===== src/rtl/uart_tx_fifo.sv =====
// 8N1 UART transmitter (LSB first) fed by a small circular write FIFO.
// The line idles high; consecutive queued bytes go out back-to-back with no idle gap.
module uart_tx_fifo #(
  parameter int CLKS_PER_BIT = 5208,
  parameter int FIFO_DEPTH   = 4,
  parameter int CNT_W        = 3
) (
  input  logic             clk,
  input  logic             reset,
  input  logic             wr_en,
  input  logic [7:0]       wr_data,
  output logic             full,
  output logic             overflow,
  output logic [CNT_W-1:0] fifo_count,
  output logic             busy,
  output logic             tx,
  output logic [1:0]       dbg_state_o
);

  localparam int PTR_W  = $clog2(FIFO_DEPTH);
  localparam int BAUD_W = $clog2(CLKS_PER_BIT);

  typedef enum logic [1:0] {
    S_IDLE  = 2'd0,
    S_START = 2'd1,
    S_DATA  = 2'd2,
    S_STOP  = 2'd3
  } state_t;

  state_t            state_q;
  logic [BAUD_W-1:0] baud_q;
  logic [2:0]        bit_idx_q;
  logic [7:0]        shift_q;
  logic              tx_q;
  logic              busy_q;

  logic [7:0]        mem_q [FIFO_DEPTH];
  logic [PTR_W-1:0]  wr_ptr_q, wr_ptr_d;
  logic [PTR_W-1:0]  rd_ptr_q, rd_ptr_d;
  logic [CNT_W-1:0]  count_q, count_d;
  logic              full_q, full_d;
  logic              ovf_q, ovf_d;

  logic              bit_done;
  logic              fifo_nonempty;
  logic              pop;
  logic              push;
  logic [7:0]        head;

  assign bit_done      = (baud_q == BAUD_W'(CLKS_PER_BIT - 1));
  assign fifo_nonempty = (count_q != '0);
  assign head          = mem_q[rd_ptr_q];

  // Write side has no ready: wr_en is a one-cycle push request, and full is the
  // only back-pressure. A push while full is accepted only if the FSM pops on
  // the same edge; otherwise the byte is dropped and overflow pulses.
  assign pop  = fifo_nonempty && ((state_q == S_IDLE) || ((state_q == S_STOP) && bit_done));
  assign push = wr_en && (!full_q || pop);

  always_comb begin
    wr_ptr_d = wr_ptr_q + PTR_W'(push);
    rd_ptr_d = rd_ptr_q + PTR_W'(pop);
    count_d  = count_q + CNT_W'(push) - CNT_W'(pop);
    full_d   = (count_d == CNT_W'(FIFO_DEPTH));
    ovf_d    = wr_en && full_q && !pop;
  end

  always_ff @(posedge clk) begin
    if (push) begin
      mem_q[wr_ptr_q] <= wr_data;
    end
  end

  always_ff @(posedge clk or posedge reset) begin
    if (reset) begin
      wr_ptr_q <= '0;
      rd_ptr_q <= '0;
      count_q  <= '0;
      full_q   <= 1'b0;
      ovf_q    <= 1'b0;
    end else begin
      wr_ptr_q <= wr_ptr_d;
      rd_ptr_q <= rd_ptr_d;
      count_q  <= count_d;
      full_q   <= full_d;
      ovf_q    <= ovf_d;
    end
  end

  // The baud counter restarts on every state change so each bit lasts exactly CLKS_PER_BIT cycles.
  always_ff @(posedge clk or posedge reset) begin
    if (reset) begin
      state_q   <= S_IDLE;
      baud_q    <= '0;
      bit_idx_q <= '0;
      shift_q   <= '0;
      tx_q      <= 1'b1;
      busy_q    <= 1'b0;
    end else begin
      case (state_q)
        S_IDLE: begin
          baud_q <= '0;
          tx_q   <= 1'b1;
          if (fifo_nonempty) begin
            shift_q <= head;
            tx_q    <= 1'b0;
            busy_q  <= 1'b1;
            state_q <= S_START;
          end
        end
        S_START: begin
          if (bit_done) begin
            baud_q    <= '0;
            bit_idx_q <= '0;
            tx_q      <= shift_q[0];
            state_q   <= S_DATA;
          end else begin
            baud_q <= baud_q + BAUD_W'(1);
          end
        end
        S_DATA: begin
          if (bit_done) begin
            baud_q <= '0;
            if (bit_idx_q == 3'd7) begin
              tx_q    <= 1'b1;
              state_q <= S_STOP;
            end else begin
              bit_idx_q <= bit_idx_q + 3'd1;
              shift_q   <= shift_q >> 1;
              tx_q      <= shift_q[1];
            end
          end else begin
            baud_q <= baud_q + BAUD_W'(1);
          end
        end
        S_STOP: begin
          if (bit_done) begin
            baud_q <= '0;
            if (fifo_nonempty) begin
              shift_q <= head;
              tx_q    <= 1'b0;
              state_q <= S_START;
            end else begin
              busy_q  <= 1'b0;
              state_q <= S_IDLE;
            end
          end else begin
            baud_q <= baud_q + BAUD_W'(1);
          end
        end
        default: begin
          baud_q  <= '0;
          tx_q    <= 1'b1;
          busy_q  <= 1'b0;
          state_q <= S_IDLE;
        end
      endcase
    end
  end

  assign tx          = tx_q;
  assign busy        = busy_q;
  assign full        = full_q;
  assign overflow    = ovf_q;
  assign fifo_count  = count_q;
  assign dbg_state_o = state_q;

endmodule


===== config.mk =====
export PLATFORM = ihp-sg13g2
export DESIGN_NAME = uart_tx_fifo
export DESIGN_NICKNAME = d
export VERILOG_FILES = /design/src/rtl/uart_tx_fifo.sv
export SDC_FILE = /design/constraint.sdc
export NUM_CORES = 1
export LEC_CHECK = 0
export BUFFER_PORTS_ARGS = -buffer_cell sg13g2_buf_2
export CELL_PAD_IN_SITES_DETAIL_PLACEMENT = 1
export CELL_PAD_IN_SITES_GLOBAL_PLACEMENT = 1
export CORE_AREA = 25 25 116 155
export CTS_CLUSTER_DIAMETER = 100
export DETAILED_ROUTE_END_ITERATION = 16
export DIE_AREA = 0 0 141 180
export PLACE_DENSITY_LB_ADDON = 0.1
export SYNTH_ARGS = -nofsm -noshare
export SYNTH_HDL_FRONTEND = slang
export SYNTH_SLANG_ARGS = --single-unit

===== constraint.sdc =====
create_clock -name clk -period 3.7 [get_ports clk]
set_input_delay 0.74 -clock clk [delete_from_list [all_inputs] [get_ports clk]]
set_output_delay 0.74 -clock clk [all_outputs]
set_load 0.005 [all_outputs]

==> flow_summary.toml, run 1 <==
[status]
outcome = "finished, violations left"
violations = "max-fanout violations"

[timing]
min_period_over_period = 0.5470
postLayoutSetupSlackWorst_ns = 1.676
fmaxAchievable_ghz = 0.4941
drv_fanout = 1
finalCriticalPeriod_ns = 2.024
setup-violations-final = 0
relSlewSlack = 0.7138
tightest_slew_ns = 0.7176
hold_viol = 0
maxSlewViolCount = 0
fin_worst_skew_ns = 0.002992
rsz0062_at_grt = "false"
fin_setup_tns_ns = 0

[floorplanning]
fp-row-count = 34
die_w_um = 141
ios = 20
dieArea_um2 = 25380
coreArea_um2 = 11600
die_h_um = 180
initial_core_util = 0.5249
tap-cell-count = 0

[drt]
ant_nets = 0
dr.pass1.iters = 4
wl_um = 9516
drc_errors = 0
vias_per_cell = 5.886
wl_per_cell_um = 26.43
vias = 2119
drtIter0Drc = 99

[finish]
area_growth_pct = 12.88
utilization = 0.5925
layout-drive-gt1-share = 0.1111
fillCellCount = 723
nets = 362
diodes = 0
fin_cells = 360

[synthesis]
yosysSeqAreaShare = 0.5553
ys_ff_latch = 69
syn_avg_cell_area_um2 = 21.66
syn_inst = 281
synth_warnings = 1
post-synth-top-area-cell = "dfrbpq_1"
netlist_area_um2 = 6087
synth.area.top_cells = "dfrbpq_1 (56%), mux2_1 (14%), mux4_1 (5.0%)"
synth_top_area_frac = 0.5553
ys_types = 32

[placement]
routabilityCongestion = 0.4718
detailedPlace.worstSlack_ns = 1.691
hpwl_um = 7193
dp_cells = 332
io_buffers = 19

[worst_setup_path]
arrival_ns = 2.24
worst-r2r-setup-slack_ns = 1.68
setup.worst_path.end_class = "register"
reg2reg_from = "baud_q[0]"
cp_max_fo = 8
path_class = "register to register"
crit_path_start_kind = "register"
required_ns = 3.91
rr_worst_depth = 6
r2r-end = "mem_q[1][1]"

[cts]
cts.repair.resized = 0
post-cts-setup-buffers = 0
hold_buffers = 0
root_buffer = "buf_4"
clkLatencyLatePin_ns = 0.33
cts_tree = "built"
htreeDepth = 4
clk_pin_slew_ns = 0.03
cts_sinks = 69
numCtsBuffers = 17
clockBufferDepth = 2

[worst_hold_path]
hold-path-cell-count = 1
hold_class = "register to register"
whs_endpoint = "rd_ptr_q[1]"
worstHoldStart = "rd_ptr_q[1]"

[grt]
gr-total-overflow = 0
grt_pass1_wl_um = 15670
grt_pass1_vias = 2377
track_usage = 0.05572
antenna_found_initial = 0
grt_max_degree = 17

[power_and_ir_drop]
vdd_ir_drop_max_v = 0.003713
power.total_w = 0.002467
pwr_density_cell_nw_per_um2 = 359.1
p_leak_nw = 301.4

[run]
drv_cap = 0
## cell usage in the layout, fill, tap and decap left out, types with 3 or more instances in the layout
cell type	n
xnor2_1	13
mux2_1	47
nand4_1	4
dfrbpq_1	69
and4_1	5
and3_1	3
o21ai_1	8
mux4_1	8
nor2b_1	3
a21o_1	3
xor2_1	7
nand2_1	19
inv_1	22
nor2_1	28
a21oi_1	12
buf_8	16
buf_1	13
tiehi	32
and2_1	5
buf_2	19
nand3_1	8
## sequential cells by signal, summed over array words and instances (netlist names), 2 cells and up
signal and count:
mem_q 32, baud_q 13, fifo_count 3, bit_idx_q 3, wr_ptr_q 2, dbg_state_o 2
rd_ptr_q 2, shift_q 8
## synthesized netlist by cell type (all sizes together)
master  count
nor2       29
nor2b       3
a221oi      2
or2         1
nor3        3
and3        5
a21oi      12
a21o        3
or3         1
nor4        1
dfrbpq     69
nand4       4
and2        5
a22oi       2
xnor2      13
nand2      19
and4        5
nand3       8
mux4        8
buf        12
o21ai       8
nand2b      2
tiehi       1
mux2       47
xor2        7
inv        11
## cell families (layout without fill, tap and decap cells)
| group | after synthesis | count (layout) | share of synthesized area |
|---|---|---|---|
| buffers and inverters | 23 | 71 | 0.03607 |
| AO/OA/AOI/OAI | 27 | 27 | 0.04440 |
| multiplexers | 55 | 55 | 0.1902 |
| other | 1 | 32 | 0.001192 |
| XOR/XNOR | 20 | 20 | 0.04769 |
| flip-flops | 69 | 69 | 0.5553 |
| AND/OR/NAND/NOR | 86 | 86 | 0.1252 |
## per-stage QoR
| step | hold WS [ns] | area [um^2] |
|---|---|---|
| after floorplan | 0.2698 | 6312 |
| after global routing | 0.2979 | 6871 |
| final | 0.2797 | 6871 |
| after detailed placement | 0.2730 | 6419 |
| after global placement | 0.2737 | 6419 |
| after CTS | 0.2846 | 6871 |
## worst max-delay path by stage
| stage | startpoint | to | slack [ns] | cells past startpoint |
|---|---|---|---|---|
| floorplan | reset | baud_q[0] | 2.11 | 1 |
| global placement | baud_q[0] | mem_q[1][5] | 1.73 | 6 |
| detailed placement | baud_q[0] | mem_q[1][1] | 1.69 | 6 |
| CTS | baud_q[0] | mem_q[1][3] | 1.68 | 6 |
| global route | baud_q[0] | mem_q[1][3] | 1.54 | 6 |
| finish | baud_q[0] | mem_q[1][1] | 1.68 | 6 |
## layout make-up
cell class	count	area (um^2)	share of cell area
sequential	69	3380	0.4919
multi-input combinational	188	2480	0.3610
clock buffer	17	391.9	0.05704
timing repair buffer	32	266.7	0.03882
tie	32	232.2	0.03380
clock inverter	11	59.88	0.008714
inverter	11	59.88	0.008714
## metal layers
metal / wire [um] / track usage / vias up
Metal5: 0 / 0 / -
Metal4: 57 / 0 / 0
Metal3: 3539 / 0.07660 / 8
Metal2: 5919 / 0.1545 / 946
Metal1: - / - / 1165
## critical path: stages, from the launching register on
cell	delay (ns)
dfrbpq_1	0.22
and3_2	0.18
nand4_1	0.17
nor2_2	0.21
a21o_1	0.24
nand4_1	0.63
mux2_1	0.26
## power breakdown
group	internal [W]	switching, W	total [W]
logic	0.000274	0.000166	0.000440
clock network	0.000334	0.000211	0.000545
registers	0.00136	0.000119	0.00148
Note: power is estimated with default switching activity, not from simulation.
==> run 2: changes to the inputs <==
- CORE_AREA: 25 25 116 155 -> 25 25 124 166
- DIE_AREA: 0 0 141 180 -> 0 0 149 191
- clock period: 3.7 -> 1.85 ns (I/O delays scaled with it)
==> run 2 against run 1 <==
The run still ends with max-fanout violations unresolved. Via count up 4.0%. Sequential share of layout area shrank 0.34 points. Maximum frequency increased by 22%. Final cell count increased by 1.7%. Critical path type unchanged. Critical endpoint is now full. Largest power group unchanged. Highest routed layer unchanged.
==> flow_summary.toml, run 2 (synthesis results as in run 1) <==
[worst_setup_path]
setup.worst_path.end_class = "register"
crit_path_top_delay_cell = "o21ai_1"
critPathTopFamily = "simple AND/OR/NAND/NOR gates"
cp_max_fo = 8
crit_path_start_kind = "register"
crit_buf_inv = 0
rr_worst_depth = 6
path_class = "register to register"
crit_chain = "and3_2 -> nand4_1 -> o21ai_1 -> nand2_1 -> a221oi_1 -> or3_1"
crit_cells = 6
cpPeakStageDelay_ns = 0.37
arrival_ns = 1.88
required_ns = 2.07

[floorplanning]
fp-row-count = 36
dieArea_um2 = 28460
coreArea_um2 = 13390
initial_core_util = 0.4546
die_w_um = 149
ios = 20
tap-cell-count = 0
die_h_um = 191

[timing]
whs_ns = 0.2517
rsz0062_at_grt = "false"
postLayoutSetupSlackWorst_ns = 0.1886
tightest_slew_ns = 0.5627
drv_fanout = 1
finalCriticalPeriod_ns = 1.661
fin_setup_tns_ns = 0
maxSlewViolCount = 0
hold_viol = 0
fmaxAchievable_ghz = 0.6019
setup-violations-final = 0
fin_worst_skew_ns = 0.004712
min_period_over_period = 0.8981
relSlewSlack = 0.7756

[power_and_ir_drop]
p_comb_frac = 0.178
switching_share = 0.2032
power.total_w = 0.004947
pwr_density_cell_nw_per_um2 = 715.0
p_int_w = 0.003941
clkPwrFrac = 0.222
vdd_ir_drop_max_v = 0.007826
power.share.sequential = 0.600
p_switching_w = 0.001005
p_leak_nw = 417.7

[cts]
cts.repair.resized = 0
hold_buffers = 0
htreeDepth = 4
cts_sinks = 69
clk_pin_slew_ns = 0.03
clkLatencyLatePin_ns = 0.33
numCtsBuffers = 17
post-cts-setup-buffers = 0
clockBufferDepth = 2
cts_tree = "built"
root_buffer = "buf_4"

[finish]
regMostFlops = "mem_q"
final_common_cell = "dfrbpq_1"
mostFrequentLayoutCells = "dfrbpq_1 (69), mux2_1 (47), tiehi (32), nor2_1 (28), inv_1 (22)"
postLayoutCellArea_um2 = 6918
reg.largest.list = "mem_q x32, baud_q x13, shift_q x8"
nets = 368
diodes = 0
area_growth_pct = 13.65
layout-drive-gt1-share = 0.1148
largest_reg_flops = 32

[worst_hold_path]
hold_class = "input port to register"
hold-path-cell-count = 2

[grt]
grt_pass1_wl_um = 16370
gr-total-overflow = 0
track_usage = 0.05273
grt_max_degree = 17
grt_pass1_vias = 2467
antenna_found_initial = 0

[drt]
wl_um = 10100
dr.pass1.iters = 4
ant_nets = 0
wl_per_cell_um = 27.59
vias_per_cell = 6.022
drc_errors = 0
vias = 2204
drtIter0Drc = 107

[placement]
routabilityCongestion = 0.4839
io_buffers = 19
dpl_cell_area_um2 = 6467
detailedPlace.worstSlack_ns = 0.1799
hpwl_um = 7571

[status]
outcome = "finished, violations left"
violations = "max-fanout violations"

[run]
drv_cap = 0
run 2: through the flow:
step	std cells	utilization
2_1_floorplan	312	-
5_1_grt	366	0.5167
6_report	366	0.5167
3_5_place_dp	338	0.4829
4_1_cts	366	0.5167
3_3_place_gp	338	0.4829
run 2: worst paths after layout:
kind / endpoint / slack, ns / from
worst max-delay path: full / 0.19 / baud_q[0]
worst min-delay path: mem_q[2][2] / 0.25 / wr_data[2]
worst max register to register: full / 0.19 / baud_q[0]
worst min register to register: rd_ptr_q[1] / 0.28 / rd_ptr_q[1]
max in group asynchronous: fifo_count[0] / 1.05 / reset
min in group asynchronous: busy / 0.31 / reset
run 2: power by group through the flow:
stage	clock [W]	combinational [W]	sequential, W
floorplan	0	0.000761	0.00290
global placement	0	0.000864	0.00299
detailed placement	0	0.000885	0.00300
CTS	0.00112	0.000896	0.00298
global route	0.00119	0.000977	0.00302
finish	0.00110	0.000881	0.00297
run 2: routing by layer:
metal	global-route usage	vias to the layer above	routed length, um
Metal1	-	1179	-
Metal2	0.1448	1021	6171
Metal3	0.07393	4	3912
Metal5	0	-	0
Metal4	0	0	15
run 2: area by class of cell:
cell class	count	area (um^2)
fillers	821	6472
flip-flops and latches	69	3380
multi-input cells	188	2480
clock buffers	17	391.9
repair buffers	38	313.9
tie cells	32	232.2
clock inverters	11	59.88
inverters	11	59.88
==> run 3: changes to the inputs <==
- CORE_AREA: 25 25 124 166 -> 25 25 115 153
- CTS_BUF_LIST: unset -> sg13g2_buf_2 sg13g2_buf_4 sg13g2_buf_8
- DIE_AREA: 0 0 149 191 -> 0 0 140 178
- clock period: 1.85 -> 2 ns (I/O delays scaled with it)
==> run 3 against run 2 <==
The flow still finishes with violations (max-fanout violations). Worst setup slack improved by 0.079 ns. Hold slack improved by 0.030 ns. Combinational power shrank 5.2%. Non-clock buffer count stayed put. Critical path depth unchanged. Maximum frequency down 4.1%. Total power fell by 7.4%. Clock skew increased by 0.00065 ns. Global-route usage up 0.70 points. Via count hardly changed.
==> flow_summary.toml, run 3 (synthesis results as in run 1) <==
[floorplanning]
dieArea_um2 = 24920
coreArea_um2 = 11140
die_w_um = 140
tap-cell-count = 0
initial_core_util = 0.5466
ios = 20
die_h_um = 178
fp-row-count = 33

[drt]
dr_wl_metal4_um = 168
ant_nets = 0
wl_metal2_um = 6165
drc_errors = 0
wl_per_cell_um = 26.93
vias = 2205
drtIter0Drc = 114
vias_per_cell = 6.025
wl_um = 9858
dr.pass1.iters = 4
wl_metal3_um = 3525

[worst_hold_path]
hold_class = "input port to register"
hold-path-cell-count = 2

[power_and_ir_drop]
p_int_w = 0.003649
power.share.sequential = 0.596
clkPwrFrac = 0.221
switching_share = 0.2036
p_comb_frac = 0.182
p_leak_nw = 268.8
vdd_ir_drop_max_v = 0.006872
p_switching_w = 0.0009326
pwr_density_cell_nw_per_um2 = 662.6

[finish]
diodes = 0
area_growth_pct = 13.59
largest_reg_flops = 32
final_common_cell = "dfrbpq_1"
postLayoutCellArea_um2 = 6915
reg.largest.list = "mem_q x32, baud_q x13, shift_q x8"
layout-drive-gt1-share = 0.1093
regMostFlops = "mem_q"
nets = 368
mostFrequentLayoutCells = "dfrbpq_1 (69), mux2_1 (47), tiehi (32), nor2_1 (28), inv_1 (22)"

[cts]
clockBufferDepth = 2
htreeDepth = 4
hold_buffers = 0
clk_pin_slew_ns = 0.03
cts.repair.resized = 0
cts_tree = "built"
numCtsBuffers = 17
cts_sinks = 69
clkLatencyLatePin_ns = 0.33
post-cts-setup-buffers = 0
root_buffer = "buf_4"

[grt]
track_usage = 0.05977
grt_pass1_wl_um = 16150
grt_max_degree = 17
gr-total-overflow = 0
grt_pass1_vias = 2440
antenna_found_initial = 0

[worst_setup_path]
setup.worst_path.end_class = "register"
rr_worst_depth = 6
arrival_ns = 1.94
cp_max_fo = 8
path_class = "register to register"
required_ns = 2.21
crit_path_start_kind = "register"

[timing]
fin_setup_tns_ns = 0
fmaxAchievable_ghz = 0.5771
rsz0062_at_grt = "false"
maxSlewViolCount = 0
finalCriticalPeriod_ns = 1.733
setup-violations-final = 0
hold_viol = 0
drv_fanout = 1
min_period_over_period = 0.8664
fin_worst_skew_ns = 0.005358
tightest_slew_ns = 0.5822
relSlewSlack = 0.7678

[placement]
hpwl_um = 7544
io_buffers = 19
dpl_cell_area_um2 = 6463
routabilityCongestion = 0.4745

[status]
outcome = "finished, violations left"
violations = "max-fanout violations"

[run]
drv_cap = 0
## run 3: cell types whose count changed in the layout (fill, tap and decap cells not counted)
cell and delta:
buf_1 +2, buf_2 -2
## run 3: metal layers
metal	track usage	vias to the layer above	share of wire
Metal5	0	-	0
Metal4	0.001317	0	0.017
Metal3	0.07469	21	0.36
Metal2	0.1763	1008	0.63
Metal1	-	1176	-
## run 3: layout make-up
class	instances	area, um^2
clock buffers	17	391.9
multi-input cells	188	2480
clock inverters	11	59.88
fillers	669	4222
tie cells	32	232.2
inverters	11	59.88
repair buffers	38	310.3
flip-flops and latches	69	3380
## run 3: worst paths after layout
check,slack (ns),start,endpoint
min reg2reg,0.28,rd_ptr_q[1],rd_ptr_q[1]
min,0.28,wr_data[7],mem_q[3][7]
min in group asynchronous,0.37,reset,shift_q[7]
max in group asynchronous,1.09,reset,baud_q[2]
max,0.27,baud_q[10],mem_q[2][6]
max reg2reg,0.27,baud_q[10],mem_q[2][6]
## run 3: power by group through the flow
stage                     registers [W]  clock network (W)  logic, W
final                           0.00273            0.00101  0.000835
after global routing            0.00278            0.00110  0.000921
after CTS                       0.00274            0.00103  0.000845
after detailed placement        0.00276                  0  0.000837
after global placement          0.00274                  0  0.000809
after floorplan                 0.00268                  0  0.000704
## run 3: stage by stage
| step | cells | setup WS (ns) | power (W) | util | hold WS, ns |
|---|---|---|---|---|---|
| floorplan | 312 | 0.5882 | 0.003388 | - | 0.2698 |
| global placement | 338 | 0.3418 | 0.003552 | 0.5803 | 0.2723 |
| detailed placement | 338 | 0.2978 | 0.003595 | 0.5803 | 0.2748 |
| CTS | 366 | 0.2616 | 0.004618 | 0.6209 | 0.2634 |
| global route | 366 | 0.1375 | 0.004795 | 0.6209 | 0.2450 |
| finish | 366 | 0.2672 | 0.004582 | 0.6209 | 0.2820 |
## run 3: critical path: stages, from the launching register on
cell and delay [ns]:
dfrbpq_1 0.22, nor2b_1 0.15, nand4_1 0.20, nor2_2 0.21
a21o_1 0.24, and4_1 0.38, mux2_1 0.23
